**src/rtl/pc_sequencer.sv**
```systemverilog
// Program-counter sequencer for the MIPS fetch stage.
// Selects the next PC from reset, exception, stall, return, jump-register,
// jump, branch and sequential sources in that priority order. It also keeps
// a small circular return-address stack for link jumps and returns.
module pc_sequencer #(
  parameter int unsigned       WIDTH        = 32,
  parameter logic [WIDTH-1:0]  RESET_VECTOR = '0,
  parameter logic [31:0]       EXC_VECTOR   = 32'h0000_0180,
  parameter int unsigned       RAS_DEPTH    = 4
) (
  input  logic                         clock,
  input  logic                         reset,
  input  logic                         stall,
  input  logic                         exception,
  input  logic                         branch_taken,
  input  logic [WIDTH-1:0]             branch_offset,
  input  logic                         jump,
  input  logic [25:0]                  jump_target,
  input  logic                         jump_reg,
  input  logic [WIDTH-1:0]             reg_target,
  input  logic                         ret,
  input  logic                         link,
  output logic [WIDTH-1:0]             pc_out,
  output logic [WIDTH-1:0]             pc_plus4,
  output logic [$clog2(RAS_DEPTH):0]   ras_count,
  output logic                         ras_miss,
  output logic                         misaligned
);

  localparam int unsigned      PW       = $clog2(RAS_DEPTH);
  localparam int unsigned      CW       = PW + 1;
  localparam logic [WIDTH-1:0] EXC_PC   = WIDTH'(EXC_VECTOR);
  localparam logic [CW-1:0]    RAS_FULL = CW'(RAS_DEPTH);

  logic [WIDTH-1:0] pc_q, pc_d;
  logic [PW-1:0]    ras_ptr_q, ras_ptr_d;
  logic [CW-1:0]    ras_count_q, ras_count_d;
  logic [WIDTH-1:0] ras_mem_q [RAS_DEPTH];
  logic [WIDTH-1:0] ras_mem_d [RAS_DEPTH];

  logic             redirect_ok;
  logic             ras_empty;
  logic [WIDTH-1:0] ras_top;
  logic [WIDTH-1:0] ind_target;
  logic [WIDTH-1:0] jump_pc;
  logic [WIDTH-1:0] branch_pc;
  logic             do_push;
  logic             do_pop;

  // Candidate targets and the alignment / stack-hit qualifiers for this cycle.
  always_comb begin
    pc_plus4          = pc_q + WIDTH'(4);
    redirect_ok       = !exception && !stall;
    ras_empty         = (ras_count_q == '0);
    ras_top           = ras_mem_q[ras_ptr_q - PW'(1)];
    ind_target        = (ret && !ras_empty) ? ras_top : reg_target;
    jump_pc           = pc_plus4;
    jump_pc[27:0]     = {jump_target, 2'b00};
    branch_pc         = pc_plus4 + (branch_offset << 2);
    misaligned        = redirect_ok && (ret || jump_reg) && (ind_target[1:0] != 2'b00);
    ras_miss          = redirect_ok && ret && ras_empty;
    do_push           = redirect_ok && !ret && link &&
                        (jump_reg ? !misaligned : jump);
    do_pop            = redirect_ok && ret && !ras_empty && !misaligned;
  end

  // Next-PC priority selection below reset.
  always_comb begin
    pc_d = pc_plus4;
    if (exception) begin
      pc_d = EXC_PC;
    end else if (stall) begin
      pc_d = pc_q;
    end else if (ret || jump_reg) begin
      pc_d = misaligned ? EXC_PC : ind_target;
    end else if (jump) begin
      pc_d = jump_pc;
    end else if (branch_taken) begin
      pc_d = branch_pc;
    end
  end

  // Return stack: a push past full wraps and overwrites the oldest entry.
  always_comb begin
    ras_mem_d   = ras_mem_q;
    ras_ptr_d   = ras_ptr_q;
    ras_count_d = ras_count_q;
    if (do_push) begin
      ras_mem_d[ras_ptr_q] = pc_plus4;
      ras_ptr_d            = ras_ptr_q + PW'(1);
      ras_count_d          = (ras_count_q == RAS_FULL) ? ras_count_q : ras_count_q + CW'(1);
    end else if (do_pop) begin
      ras_ptr_d   = ras_ptr_q - PW'(1);
      ras_count_d = ras_count_q - CW'(1);
    end
  end

  // PC and stack bookkeeping registers, synchronous reset.
  always_ff @(posedge clock) begin
    if (reset) begin
      pc_q        <= RESET_VECTOR;
      ras_ptr_q   <= '0;
      ras_count_q <= '0;
    end else begin
      pc_q        <= pc_d;
      ras_ptr_q   <= ras_ptr_d;
      ras_count_q <= ras_count_d;
    end
  end

  // Stack storage needs no reset since the count marks valid entries.
  always_ff @(posedge clock) begin
    ras_mem_q <= ras_mem_d;
  end

  assign pc_out    = pc_q;
  assign ras_count = ras_count_q;

endmodule

```
**config.mk**
```make
export PLATFORM = asap7
export DESIGN_NAME = pc_sequencer
export DESIGN_NICKNAME = d
export VERILOG_FILES = /design/src/rtl/pc_sequencer.sv
export SDC_FILE = /design/constraint.sdc
export NUM_CORES = 1
export LEC_CHECK = 0
export ABC_AREA = 1
export ABC_CLOCK_PERIOD_IN_PS = 640
export BUFFER_PORTS_ARGS = -buffer_cell BUFx2_ASAP7_75t_R
export CAP_MARGIN = 40
export CORE_MARGIN = 0.5
export CORE_UTILIZATION = 55
export CORNER = TC
export DETAILED_ROUTE_END_ITERATION = 6
export PLACE_DENSITY = 0.79
export SLEW_MARGIN = 30
export SYNTH_ARGS = -nofsm -noshare
export SYNTH_HDL_FRONTEND = slang
export SYNTH_SLANG_ARGS = --single-unit
```
**constraint.sdc**
```tcl
# times in ps, capacitances in fF
create_clock -name clock -period 640 [get_ports clock]
set_input_delay 64 -clock clock [delete_from_list [all_inputs] [get_ports clock]]
set_output_delay 64 -clock clock [all_outputs]
set_load 1 [all_outputs]
```
# After elaboration in Yosys (flattened, before gate mapping)
# Index checks and enable logic that the tools add are counted.
# Widths: inputs -> output; s select.
[op_classes] n_addsub=6 n_mul=0 div_mod_pow=0 n_lt_le_gt_ge=3 eq_ne=3 n_shift=0 muxes=19 bitwise_logic=2 reduce_logical=23
[ops] operator="$mux 32" n=8
[ops] operator="$bwmux 128" n=1
[ops] operator="$bmux 32 s2" n=1
[ops] operator="$demux 32 s2" n=1
[ops] operator="$add 32x3->32 const B" n=1
[ops] operator="$add 32x32->32" n=1
[ops] operator="$mux 9" n=2
[ops] operator="$logic_and 1x1->1" n=12
[ops] operator="$mux 3" n=3
[ops] operator="$ge 3x3->1 const B" n=2
[ops] operator="$not 2->3" n=2
[ops] operator="$logic_not 1->1" n=5
[ops] operator="$mux 2" n=2
[ops] operator="$reduce_bool 2->1" n=2
[ops] operator="$add 3x1->3 const B" n=1
[ops] operator="$eq 3x3->1 const B" n=1
[ops] operator="$logic_not 3->1" n=1
[ops] operator="$lt 3x1->1 const B" n=1
[ops] operator="$sub 3x1->3 const B" n=1
[ops] operator="$add 2x1->2 const B" n=1
[ops] operator="$ne 2x1->1 const B" n=1
[ops] operator="$ne 2x2->1 const B" n=1
[ops] operator="$reduce_and 2->1" n=1
[ops] operator="$reduce_or 2->1" n=1
[ops] operator="other kinds (3)" n=3
[totals] regBits=165 latchBits=0 ram_bits=0 romBits=0 in_bits=99 output_inout_bits=69 n_memories=0

# Depth between registers and ports, before layout
# Gate-level depths: netlist of the first run.
[logic_depth] word_depth=13 depth_mapped=19

# Worst setup path after synthesis of the first run
# Ideal clock, no wire load.
[synth_path] path_type="register to register" from="register pc_q[2], in the netlist pc_out[2]" to="register pc_q[20], in the netlist pc_out[20]" setup_time_ps=20.6 t_arrival_ps=456.9 setup_slack_ps=162.4 stages_incl_launch_ff=17 path_buffers=1 cell_sequence="DFFHQNx1 BUFx6f NOR2x2 NAND2x2 NOR2x1 AOI21x1 NOR2x2 XOR2x2 NOR2x1 AOI21x1 INVx1 OAI21x1 NOR2x1 OR3x1 AOI21x1 OAI21x1 AOI21x1"
[synth_via] elab_chain_len=5
[synth_lines] element="start, declared" line_no="35" source="logic [WIDTH-1:0] pc_q, pc_d;"
[synth_lines] element="start signal, assigned" line_no="105" source="pc_q <= pc_d;"
[synth_lines] element="$add 32x3->32" line_no="52" source="pc_plus4 = pc_q + WIDTH'(4);"
[synth_lines] element="via pc_plus4[11]" line_no="24" source="output logic [WIDTH-1:0] pc_plus4,"
[synth_lines] element="$add 32x32->32" line_no="59" source="branch_pc = pc_plus4 + (branch_offset << 2);"
[synth_lines] element="$mux 32" line_no="78" source="end else if (branch_taken) begin"
[synth_lines] element="$mux 32" line_no="76" source="end else if (jump) begin"
[synth_lines] element="$mux 32" line_no="74" source="end else if (ret || jump_reg) begin"
# The timed path passes the listed nets, and every way through them passes these cells.
# A chain may end at the register's enable or synchronous reset.

# Worst setup path after layout of the first run
[layout_path] from="register ras_ptr_q[1]" to="register ras_mem_q[95] (netlist name)"
[layout_via] elab_chain_len=11 elab_cells_between_ends=18 classes_between="1 x add/sub; 2 x order compare; 8 x mux; 2 x bitwise; 5 x reduce/logical"
[layout_lines] element="start, declared" line_no="36" source="logic [PW-1:0] ras_ptr_q, ras_ptr_d;"
[layout_lines] element="start signal, assigned" line_no="106" source="ras_ptr_q <= ras_ptr_d;"
[layout_lines] element="$sub 2x1->2" line_no="55" source="ras_top = ras_mem_q[ras_ptr_q - PW'(1)];"
[layout_lines] element="$not 2->3 (implied by the code)" line_no="55"
[layout_lines] element="$bmux 32 s2" line_no="55"
[layout_lines] element="$mux 32 (implied by the code) (2 in series)" line_no="55"
[layout_lines] element="$mux 32" line_no="56" source="ind_target = (ret && !ras_empty) ? ras_top : reg_target;"
[layout_lines] element="$reduce_bool 2->1" line_no="60" source="misaligned = redirect_ok && (ret || jump_reg) && (ind_target[1:0] != 2'b00);"
[layout_lines] element="$logic_and 1x1->1" line_no="60"
[layout_lines] element="$logic_not 1->1" line_no="63" source="(jump_reg ? !misaligned : jump);"
[layout_lines] element="$mux 1" line_no="63"
[layout_lines] element="$logic_and 1x1->1" line_no="62" source="do_push = redirect_ok && !ret && link &&"
[layout_lines] element="end signal, assigned" line_no="113" source="ras_mem_q <= ras_mem_d;"
[layout_lines] element="end, declared" line_no="38" source="logic [WIDTH-1:0] ras_mem_q [RAS_DEPTH];"
# Parallel ways exist; a longest one is shown, timed or not. The select of a mux whose other input is x is not followed.

==> run_results.csv, run 1 <==
group,metric,value,unit
clock_tree,root_buffer,"BUFx4",
yosys,syn_nets,1699,
sta,timing.final.crit_share,0.903,
layout,diodes,0,
layout,syn2layout_area_growth,9.31,%
placement,place_congestion,0.616,
layout,drive_above_1_share,0.228,
yosys,synth_compound_area_frac,0.296,
yosys,synth_simple_gate_area_frac,0.303,
yosys,ys_ff_latch,165,
placement,io_buffer_count,165,
routing,vias_per_cell,7.80,
global_route,grt_start_max_net_pins,75,
clock_tree,cts_buffer_depth,2,
die,die_w,19.1,µm
routing,drtIter0Drc,234,
yosys,synth_area,180,µm²
global_route,grt_usage,0.145,
routing,wl,4.34,mm
layout,nNetsFinal,1813,
die,ios,168,
yosys,ys_seq_area_frac,0.267,
placement,dp_hpwl,3.30,mm
worst_setup_path,critPathCaptureType,"flip-flop",
layout,final_common_cell,"INVx1",
routing,drc,0,
sta,final-setup-viol-count,0,
hold_path,hp-class,"input pin to flip-flop",
die,die_h,19.1,µm
worst_setup_path,required,721,ps
yosys,ys_warn_count,1,
run,max_cap_violations,0,
yosys,synth_xor_area_frac,0.0383,
sta,slew_viol_final,0,
clock_tree,htreeDepth,4,
clock_tree,clk_latency,90,ps
die,rows,66,
yosys,synth_comb_area_leader,"simple AND/OR/NAND/NOR gates",
clock_tree,cts_tree,"done",
global_route,grt-ovfl-total,0,
layout,mostFrequentLayoutCells,"INVx1 (207), AO21x1 (204), NOR2x1 (175)",
sta,timing.fmax,1730,MHz
sta,finalSetupTns,0,ps
sta,final_hold_viol_count,0,
worst_setup_path,slowest_stage,"DFFHQNx1",
worst_setup_path,crit_type,"flip-flop to flip-flop",
die,die_area,365,µm²
sta,holdWs,10.2,ps
yosys,avgSynthCellArea,0.113,µm²
worst_setup_path,crit_arrival,659,ps
worst_setup_path,critPathMaxStageDelay,82,ps
power_and_ir_drop,p_per_area,4370,nW/µm²
sta,rsz0062_at_grt,"false",
clock_tree,cts_setup_buffers,0,
worst_setup_path,cp_cell_sequence,"NOR2x1 > AND2x2 > OR4x1 > AO21x1 > OA21x2 > AO21x1 > INVx2 > BUFx6f > AND2x2 > BUFx3 > NOR2x1 > AO21x1",
sta,skew,8.14,ps
sta,relSlewSlack,0.490,
global_route,grt_first_pass_wirelength,6.69,mm
power_and_ir_drop,peakVddDrop,2230,µV
clock_tree,clkTransAtPathRegs,17,ps
yosys,syn_inst,1598,
global_route,grt_pass1_vias,13300,
routing,drtAntennaViolNets,0,
clock_tree,cts_sinks,165,
sta,worstMarginPinSlew,163,ps
yosys,synth_fa_ha_area_frac,0.00517,
die,design.core.area,321,µm²
yosys,yosysUniqueCellTypes,38,
clock_tree,cts_made_buffers,17,
power_and_ir_drop,leakagePower,0.173,µW
sta,finalCriticalPeriod,578,ps
run_status,status,"finished, final reports clean",
routing,wl_per_cell,2.34,µm
worst_setup_path,start_kind,"flip-flop",
worst_setup_path,critPathMostFrequentCell,"AO21x1",
worst_setup_path,crit_fanout,74,
die,start_util,0.562,
routing,drtPass1Iterations,4,
routing,vias,14500,
layout make-up:
class,count,area (µm²)
Fill cell,1827,124
Tap cell,132,3.85
Multi-Input combinational cell,1129,116
Inverter,211,9.29
Clock inverter,10,1.21
Timing Repair Buffer,188,14.3
Clock buffer,22,4.55
Sequential cell,165,48.1
path summary, 6_finish.rpt:
check | startpoint | slack (ps) | to | depth (start not counted)
setup / recovery | ras_ptr_q[1] | 62 | ras_mem_q[95] | 12
hold / removal | reset | 10 | pc_out[7] | 3
setup reg to reg | ras_ptr_q[1] | 62 | ras_mem_q[95] | 12
hold reg to reg | ras_mem_q[20] | 64 | ras_mem_q[20] | 2
kinds of logic after synthesis:
kind of cell	Yosys count
flip-flops	165
adder cells (fa/ha/maj)	6
buffers and inverters	304
AO/OA/AOI/OAI	499
AND/OR/NAND/NOR	581
XOR/XNOR	43
synth_stat cells:
cell / count / area, µm²
INVx2: 3 / 0.175
AO22x1: 18 / 2.36
AO32x1: 2 / 0.233
DFFHQNx1: 165 / 48.1
NOR2x2: 7 / 1.02
AND5x1: 6 / 0.700
AOI22x1: 1 / 0.146
NOR3x1: 4 / 0.642
OAI21x1: 86 / 10.0
OA211x2: 18 / 2.10
NAND2x2: 6 / 0.875
NAND2x1: 125 / 10.9
INVx1: 208 / 9.10
XOR2x2: 33 / 5.29
AO221x1: 16 / 2.33
AOI211x1: 2 / 0.350
BUFx2: 84 / 6.12
XNOR2x2: 9 / 1.44
AND2x2: 50 / 4.37
NAND3x1: 24 / 3.85
FAx1: 2 / 0.408
AO21x1: 204 / 17.8
NOR3x2: 1 / 0.292
OA21x2: 38 / 3.88
AOI21x1: 104 / 12.1
OR4x1: 5 / 0.510
AOI221x1: 10 / 2.04
AND2x4: 1 / 0.146
OR2x2: 1 / 0.0875
OR3x1: 72 / 6.30
BUFx6f: 3 / 0.437
AND3x1: 90 / 7.87
MAJx2: 4 / 0.525
NAND3x2: 2 / 0.583
AND4x1: 12 / 1.22
NOR2x1: 175 / 15.3
XNOR2x1: 1 / 0.175
BUFx3: 6 / 0.525
report_power, final:
part	total (µW)	internal, µW	leakage [µW]	switching, µW
combinational	210	93.8	0.128	116
sequential	365	347	0.0364	18.4
clock	287	157	0.00805	130
per-layer routing:
metal | vias up | wire (µm) | GRT usage
M3 | 1039 | 2170 | 0.303
M6 | 0 | 3 | 0
M2 | 7729 | 1500 | 0.344
M5 | 2 | 98 | 0.0247
M7 | - | 0 | 0
M4 | 143 | 573 | 0.0299
M1 | 5563 | - | -
worst max-delay path: cells and delay by family, from the launching register on:
| kind | cells | cell delay [ps] |
|---|---|---|
| simple gates | 5 | 214 |
| compound gates | 4 | 140 |
| buf+inv | 3 | 112 |
| flops | 1 | 82 |
sequential cells by signal (all words and copies together), names as in the netlist:
| signal | flops |
|---|---|
| ras_ptr_q | 2 |
| ras_mem_q | 128 |
| pc_out | 32 |
| ras_count | 3 |
per-stage QoR:
stage | total power [µW] | cells | setup slack (ps) | instance area, µm² | util
2_1_floorplan | 545 | 1598 | 162 | 180 | -
3_3_place_gp | 581 | 1821 | 77.5 | 191 | 0.594
3_5_place_dp | 584 | 1824 | 66.2 | 191 | 0.596
4_1_cts | 862 | 1857 | 60.3 | 197 | 0.614
5_1_grt | 882 | 1857 | 39.0 | 197 | 0.614
6_report | 862 | 1857 | 62.0 | 197 | 0.614
repair_timing:
item                      4_1_cts  5_1_grt
hold buffers                    1        0
resized for setup               0        0
hold endpoints to repair        2        0
(Power assumes the default switching activity.)
==> run 2: changes to the inputs <==
--- a/config.mk
+++ b/config.mk
@@ -6,14 +6,15 @@
 export NUM_CORES = 1
 export LEC_CHECK = 0
 export ABC_AREA = 1
-export ABC_CLOCK_PERIOD_IN_PS = 640
+export ABC_CLOCK_PERIOD_IN_PS = 500
 export BUFFER_PORTS_ARGS = -buffer_cell BUFx2_ASAP7_75t_R
 export CAP_MARGIN = 40
 export CORE_MARGIN = 0.5
-export CORE_UTILIZATION = 55
+export CORE_UTILIZATION = 54
 export CORNER = TC
+export CTS_CLUSTER_SIZE = 16
 export DETAILED_ROUTE_END_ITERATION = 6
-export PLACE_DENSITY = 0.79
+export PLACE_DENSITY = 0.8
 export SLEW_MARGIN = 30
 export SYNTH_ARGS = -nofsm -noshare
 export SYNTH_HDL_FRONTEND = slang
==> constraint.sdc (replaced) <==
# times in ps, capacitances in fF
create_clock -name clock -period 500 [get_ports clock]
set_input_delay 50 -clock clock [delete_from_list [all_inputs] [get_ports clock]]
set_output_delay 50 -clock clock [all_outputs]
set_load 1 [all_outputs]
==> run_results.csv, run 2 (synthesis results as in run 1) <==
group,metric,value,unit
routing,vias_per_cell,7.72,
clock_tree,cts_tree,"done",
layout,regArea,48.1,µm²
sta,final-setup-viol-count,0,
clock_tree,htreeDepth,4,
routing,m2Wirelength,1.50,mm
die,ios,168,
power_and_ir_drop,p_per_area,5500,nW/µm²
routing,wl_m4,616,µm
clock_tree,cts_buffer_depth,2,
run,max_cap_violations,0,
clock_tree,root_buffer,"BUFx4",
layout,diodes,0,
die,start_util,0.548,
worst_setup_path,required,580,ps
layout,syn2layout_area_growth,12.3,%
sta,worstMarginPinSlew,162,ps
placement,dp_hpwl,3.37,mm
placement,io_buffer_count,165,
placement,placed_area,194,µm²
clock_tree,clk_latency,89,ps
global_route,grt_usage,0.144,
worst_setup_path,crit_fanout,28,
clock_tree,cts_sinks,165,
layout,layout.cells.non_filler,1910,
die,die_h,19.3,µm
layout,nNetsFinal,1864,
die,die_area,372,µm²
sta,timing.final.crit_share,0.968,
sta,timing.fmax,2070,MHz
global_route,grt_pass1_vias,13300,
die,rows,67,
global_route,grt_first_pass_wirelength,6.72,mm
sta,relSlewSlack,0.494,
layout,final_common_cell,"INVx1",
routing,vias,14700,
routing,wl_per_cell,2.33,µm
worst_setup_path,crit_type,"flip-flop to flip-flop",
layout,multi_input_area,116,µm²
layout,mostFrequentLayoutCells,"INVx1 (207), AO21x1 (204), NOR2x1 (173), BUFx2 (173), DFFHQNx1 (164)",
worst_setup_path,r2r_setup_slack,16,ps
routing,drc,0,
layout,regMostFlops,"ras_mem_q",
sta,rsz0062_at_grt,"false",
sta,finalCriticalPeriod,484,ps
layout,fin_util,0.615,
clock_tree,cts_made_buffers,17,
layout,drive_above_1_share,0.253,
sta,finalSetupTns,0,ps
placement,place_inst,1855,
worst_setup_path,crit_arrival,564,ps
worst_setup_path,critPathCaptureType,"flip-flop",
power_and_ir_drop,leakagePower,0.182,µW
sta,final_hold_viol_count,0,
layout,largest_reg_flops,128,
routing,wl,4.45,mm
sta,slew_viol_final,0,
run_status,status,"finished, final reports clean",
routing,drtIter0Drc,312,
worst_setup_path,start_kind,"flip-flop",
placement,place_congestion,0.616,
die,die_w,19.3,µm
die,design.core.area,329,µm²
global_route,grt_start_max_net_pins,69,
clock_tree,clkTransAtPathRegs,18,ps
routing,drtPass1Iterations,4,
sta,skew,8.10,ps
layout,finish.instance_area,203,µm²
routing,drtAntennaViolNets,0,
hold_path,hp-class,"input pin to flip-flop",
power_and_ir_drop,peakVddDrop,2810,µV
global_route,grt-ovfl-total,0,
routing,wl_m3,2.23,mm
layout,fillCellCount,1839,
[run 2: cell types whose count changed in the layout (fill, tap and decap cells not counted), sizes merged]
cell	previous run	this run
BUF	210	260
INV	220	218
CKINVDC	1	4
[run 2: where the power goes]
group | switching [µW] | total, µW | leakage, µW | internal (µW)
Clock | 173 | 372 | 0.00816 | 199
Combinational | 152 | 277 | 0.137 | 125
Sequential | 21.8 | 466 | 0.0364 | 444
[run 2: layout make-up]
class,count,share of cell area
clock buffer,21,0.0218
clock inverter,11,0.00993
inverter,211,0.0458
multi-input combinational,1129,0.573
sequential,165,0.238
tap,134,0.0193
timing repair buffer,239,0.0922
[run 2: final timing paths]
check,endpoint,cells past startpoint,start
max reg2reg,ras_mem_q[43],11,ras_ptr_q[0]
min reg2reg,ras_mem_q[20],2,ras_mem_q[20]
min,pc_out[20],4,jump_target[18]
max,ras_mem_q[43],11,ras_ptr_q[0]
[run 2: layer usage]
layer,global-route usage,up-vias,part of all wire
M2,0.337,7846,0.34
M5,0.0255,0,0.022
M4,0.0340,151,0.14
M7,0,-,0
M3,0.302,1075,0.50
M6,0,0,0
M1,-,5666,-
[run 2: what timing repair did]
action                     4_1_cts  5_1_grt
setup buffers                    0       15
resized for setup                0        4
hold buffers                     5        3
setup endpoints to repair        0       11
hold endpoints to repair         5        3
[run 2: critical path, cell delays in order, from the launching register on]
cell and delay, ps:
DFFHQNx1 83, NOR2x1 34, AND2x2 28, OR4x1 37, AO21x1 25, OA21x2 38
AO21x1 48, INVx2 36, AND2x2 31, BUFx3 45, NOR2x1 23, AO21x1 26
[run 2: through the flow]
step	setup WS (ps)	power, µW	hold WS [ps]
3_5_place_dp	6.75	752	64.3
3_3_place_gp	12.6	749	64.1
5_1_grt	2.40	1140	0.579
6_report	16.0	1110	3.19
4_1_cts	0.397	1110	0.112
2_1_floorplan	22.4	697	48.1
==> run 3: changes to the inputs <==
--- a/config.mk
+++ b/config.mk
@@ -9,12 +9,14 @@
 export ABC_CLOCK_PERIOD_IN_PS = 500
 export BUFFER_PORTS_ARGS = -buffer_cell BUFx2_ASAP7_75t_R
 export CAP_MARGIN = 40
+export CELL_PAD_IN_SITES_DETAIL_PLACEMENT = 0
+export CELL_PAD_IN_SITES_GLOBAL_PLACEMENT = 1
 export CORE_MARGIN = 0.5
-export CORE_UTILIZATION = 54
+export CORE_UTILIZATION = 42
 export CORNER = TC
 export CTS_CLUSTER_SIZE = 16
 export DETAILED_ROUTE_END_ITERATION = 6
-export PLACE_DENSITY = 0.8
+export PLACE_DENSITY = 0.81
 export SLEW_MARGIN = 30
 export SYNTH_ARGS = -nofsm -noshare
 export SYNTH_HDL_FRONTEND = slang
==> constraint.sdc (replaced) <==
# times in ps, capacitances in fF
create_clock -name clock -period 500 [get_ports clock]
set_input_delay 50 -clock clock [delete_from_list [all_inputs] [get_ports clock]]
set_output_delay 50 -clock clock [all_outputs]
set_load 5 [all_outputs]
==> run_results.csv, run 3 (synthesis results as in run 1) <==
group,metric,value,unit
routing,wl_m4,456,µm
placement,dp_hpwl,3.57,mm
routing,drtAntennaViolNets,0,
routing,vias,14700,
global_route,grt_first_pass_wirelength,7.14,mm
die,die_h,21.7,µm
run,max_cap_violations,0,
worst_setup_path,cp_top_family,"simple AND/OR/NAND/NOR gates",
die,design.core.area,424,µm²
die,ios,168,
power_and_ir_drop,peakVddDrop,3060,µV
layout,largest_reg_flops,128,
sta,final_hold_viol_count,0,
routing,drtPass1Iterations,4,
hold_path,worstHoldPathCells,3,
worst_setup_path,required,450,ps
worst_setup_path,r2r_cells,19,
sta,worstMarginPinSlew,168,ps
layout,syn2layout_area_growth,12.3,%
worst_setup_path,crit_fanout,6,
layout,diodes,0,
sta,relSlewSlack,0.476,
placement,place_inst,1876,
clock_tree,cts_buffer_depth,2,
sta,holdWs,5.19,ps
sta,timing.fmax,2060,MHz
worst_setup_path,slowest_stage,"DFFHQNx1",
worst_setup_path,r2r_setup_slack,17,ps
layout,final_common_cell,"INVx1",
routing,wl_m3,2.36,mm
clock_tree,htreeDepth,4,
global_route,grt-ovfl-total,0,
power_and_ir_drop,leakagePower,0.182,µW
routing,drc,0,
layout,nNetsFinal,1869,
sta,skew,7.42,ps
sta,final-setup-viol-count,0,
routing,wl,4.73,mm
sta,timing.final.crit_share,0.969,
die,die_area,472,µm²
sta,slew_viol_final,0,
layout,regMostFlops,"ras_mem_q",
global_route,grt_usage,0.120,
placement,place_congestion,0.591,
run_status,status,"finished, final reports clean",
die,die_w,21.7,µm
worst_setup_path,critPathCaptureType,"output pin",
clock_tree,cts_sinks,165,
power_and_ir_drop,p_per_area,5620,nW/µm²
layout,fin_util,0.478,
worst_setup_path,critPathMaxStageDelay,68,ps
layout,mostFrequentLayoutCells,"INVx1 (207), AO21x1 (204), BUFx2 (181)",
sta,finalSetupTns,0,ps
hold_path,min_to,"pc_out[0]",
routing,drtIter0Drc,278,
routing,vias_per_cell,7.63,
placement,io_buffer_count,165,
worst_setup_path,cp_cell_sequence,"NOR2x1 > NAND2x2 > BUFx6f > NOR3x2 > NAND2x2 > BUFx3 > NOR2x1 > INVx1 > AND2x2 > BUFx2",
worst_setup_path,crit_type,"flip-flop to output pin",
worst_setup_path,r2r-start,"pc_out[4]",
clock_tree,clkTransAtPathRegs,17,ps
clock_tree,clk_latency,90,ps
layout,drive_above_1_share,0.255,
worst_setup_path,cp_num_buf_inv,4,
routing,m2Wirelength,1.85,mm
clock_tree,root_buffer,"BUFx4",
die,start_util,0.425,
worst_setup_path,start_kind,"flip-flop",
worst_setup_path,reg2reg_to,"pc_out[30]",
global_route,grt_pass1_vias,13400,
worst_setup_path,crit_arrival,435,ps
power_and_ir_drop,power,1140,µW
layout,layout.cells.non_filler,1932,
die,rows,76,
clock_tree,cts_made_buffers,17,
layout,fillCellCount,2366,
sta,finalCriticalPeriod,485,ps
routing,wl_per_cell,2.45,µm
hold_path,worstHoldStart,"exception",
global_route,grt_start_max_net_pins,73,
clock_tree,cts_tree,"done",
hold_path,hp-class,"input pin to flip-flop",
run 3: cell count changes in the layout (fill, tap and decap cells not counted), sizes merged:
cell,previous run,this run
BUF,260,272
CKINVDC,4,0
INV,218,214
run 3: per-stage QoR:
| stage | setup WS (ps) | area (µm²) |
|---|---|---|
| 4_1_cts | 0.0730 | 202 |
| 6_report | 15.3 | 203 |
| 5_1_grt | -0.970 | 203 |
| 3_5_place_dp | 15.0 | 195 |
| 2_1_floorplan | 8.29 | 181 |
| 3_3_place_gp | 18.2 | 195 |
run 3: layout make-up:
| cell class | instances | area, µm² | share of cell area |
|---|---|---|---|
| clock inverter | 3 | 0.262 | 0.00129 |
| multi-input combinational | 1129 | 116 | 0.573 |
| timing repair buffer | 244 | 19.0 | 0.0937 |
| tap | 152 | 4.43 | 0.0219 |
| clock buffer | 28 | 5.42 | 0.0268 |
| sequential | 165 | 48.2 | 0.238 |
| inverter | 211 | 9.29 | 0.0458 |
run 3: worst reg2reg max path, stage delays in order, from the launching register on:
cell      delay, ps
DFFHQNx1         68
NOR2x1           34
NAND2x2          26
BUFx6f           25
NOR3x2           21
BUFx3            33
NAND3x1          22
AOI21x1          15
NOR2x1           17
INVx1            16
NAND2x1          21
INVx1            18
NAND2x1          23
NOR2x1           16
NAND2x1          20
NAND2x1          21
AOI21x1          23
AND2x2           27
OAI21x1          10
AOI21x1          12
run 3: timing repair:
item | CTS | global route
pin swaps | 2 | 4
hold buffers | 11 | 2
endpoints found under the hold margin | 11 | 2
gates resized for setup | 0 | 3
setup buffers | 5 | 7
endpoints found under the setup margin | 1 | 11
run 3: worst max path at each step:
stage                    to  depth (start not counted)       from
3_5_place_dp     pc_out[21]                         16  pc_out[3]
3_3_place_gp     pc_out[29]                         16  pc_out[3]
2_1_floorplan    pc_out[20]                         16  pc_out[2]
4_1_cts        pc_plus4[29]                          9  pc_out[7]
6_report       pc_plus4[29]                         10  pc_out[4]
5_1_grt          pc_out[30]                         19  pc_out[4]
run 3: layer usage:
layer,GRT usage,vias to the layer above,part of all wire
M6,0,0,0
M1,-,5674,-
M5,0.0176,0,0.015
M2,0.289,8077,0.39
M7,0,-,0
M4,0.0222,130,0.096
M3,0.251,858,0.50
run 3: power breakdown:
part | switching, µW | internal, µW
combinational | 165 | 126
sequential | 21.8 | 445
clock | 156 | 224
total | 343 | 795
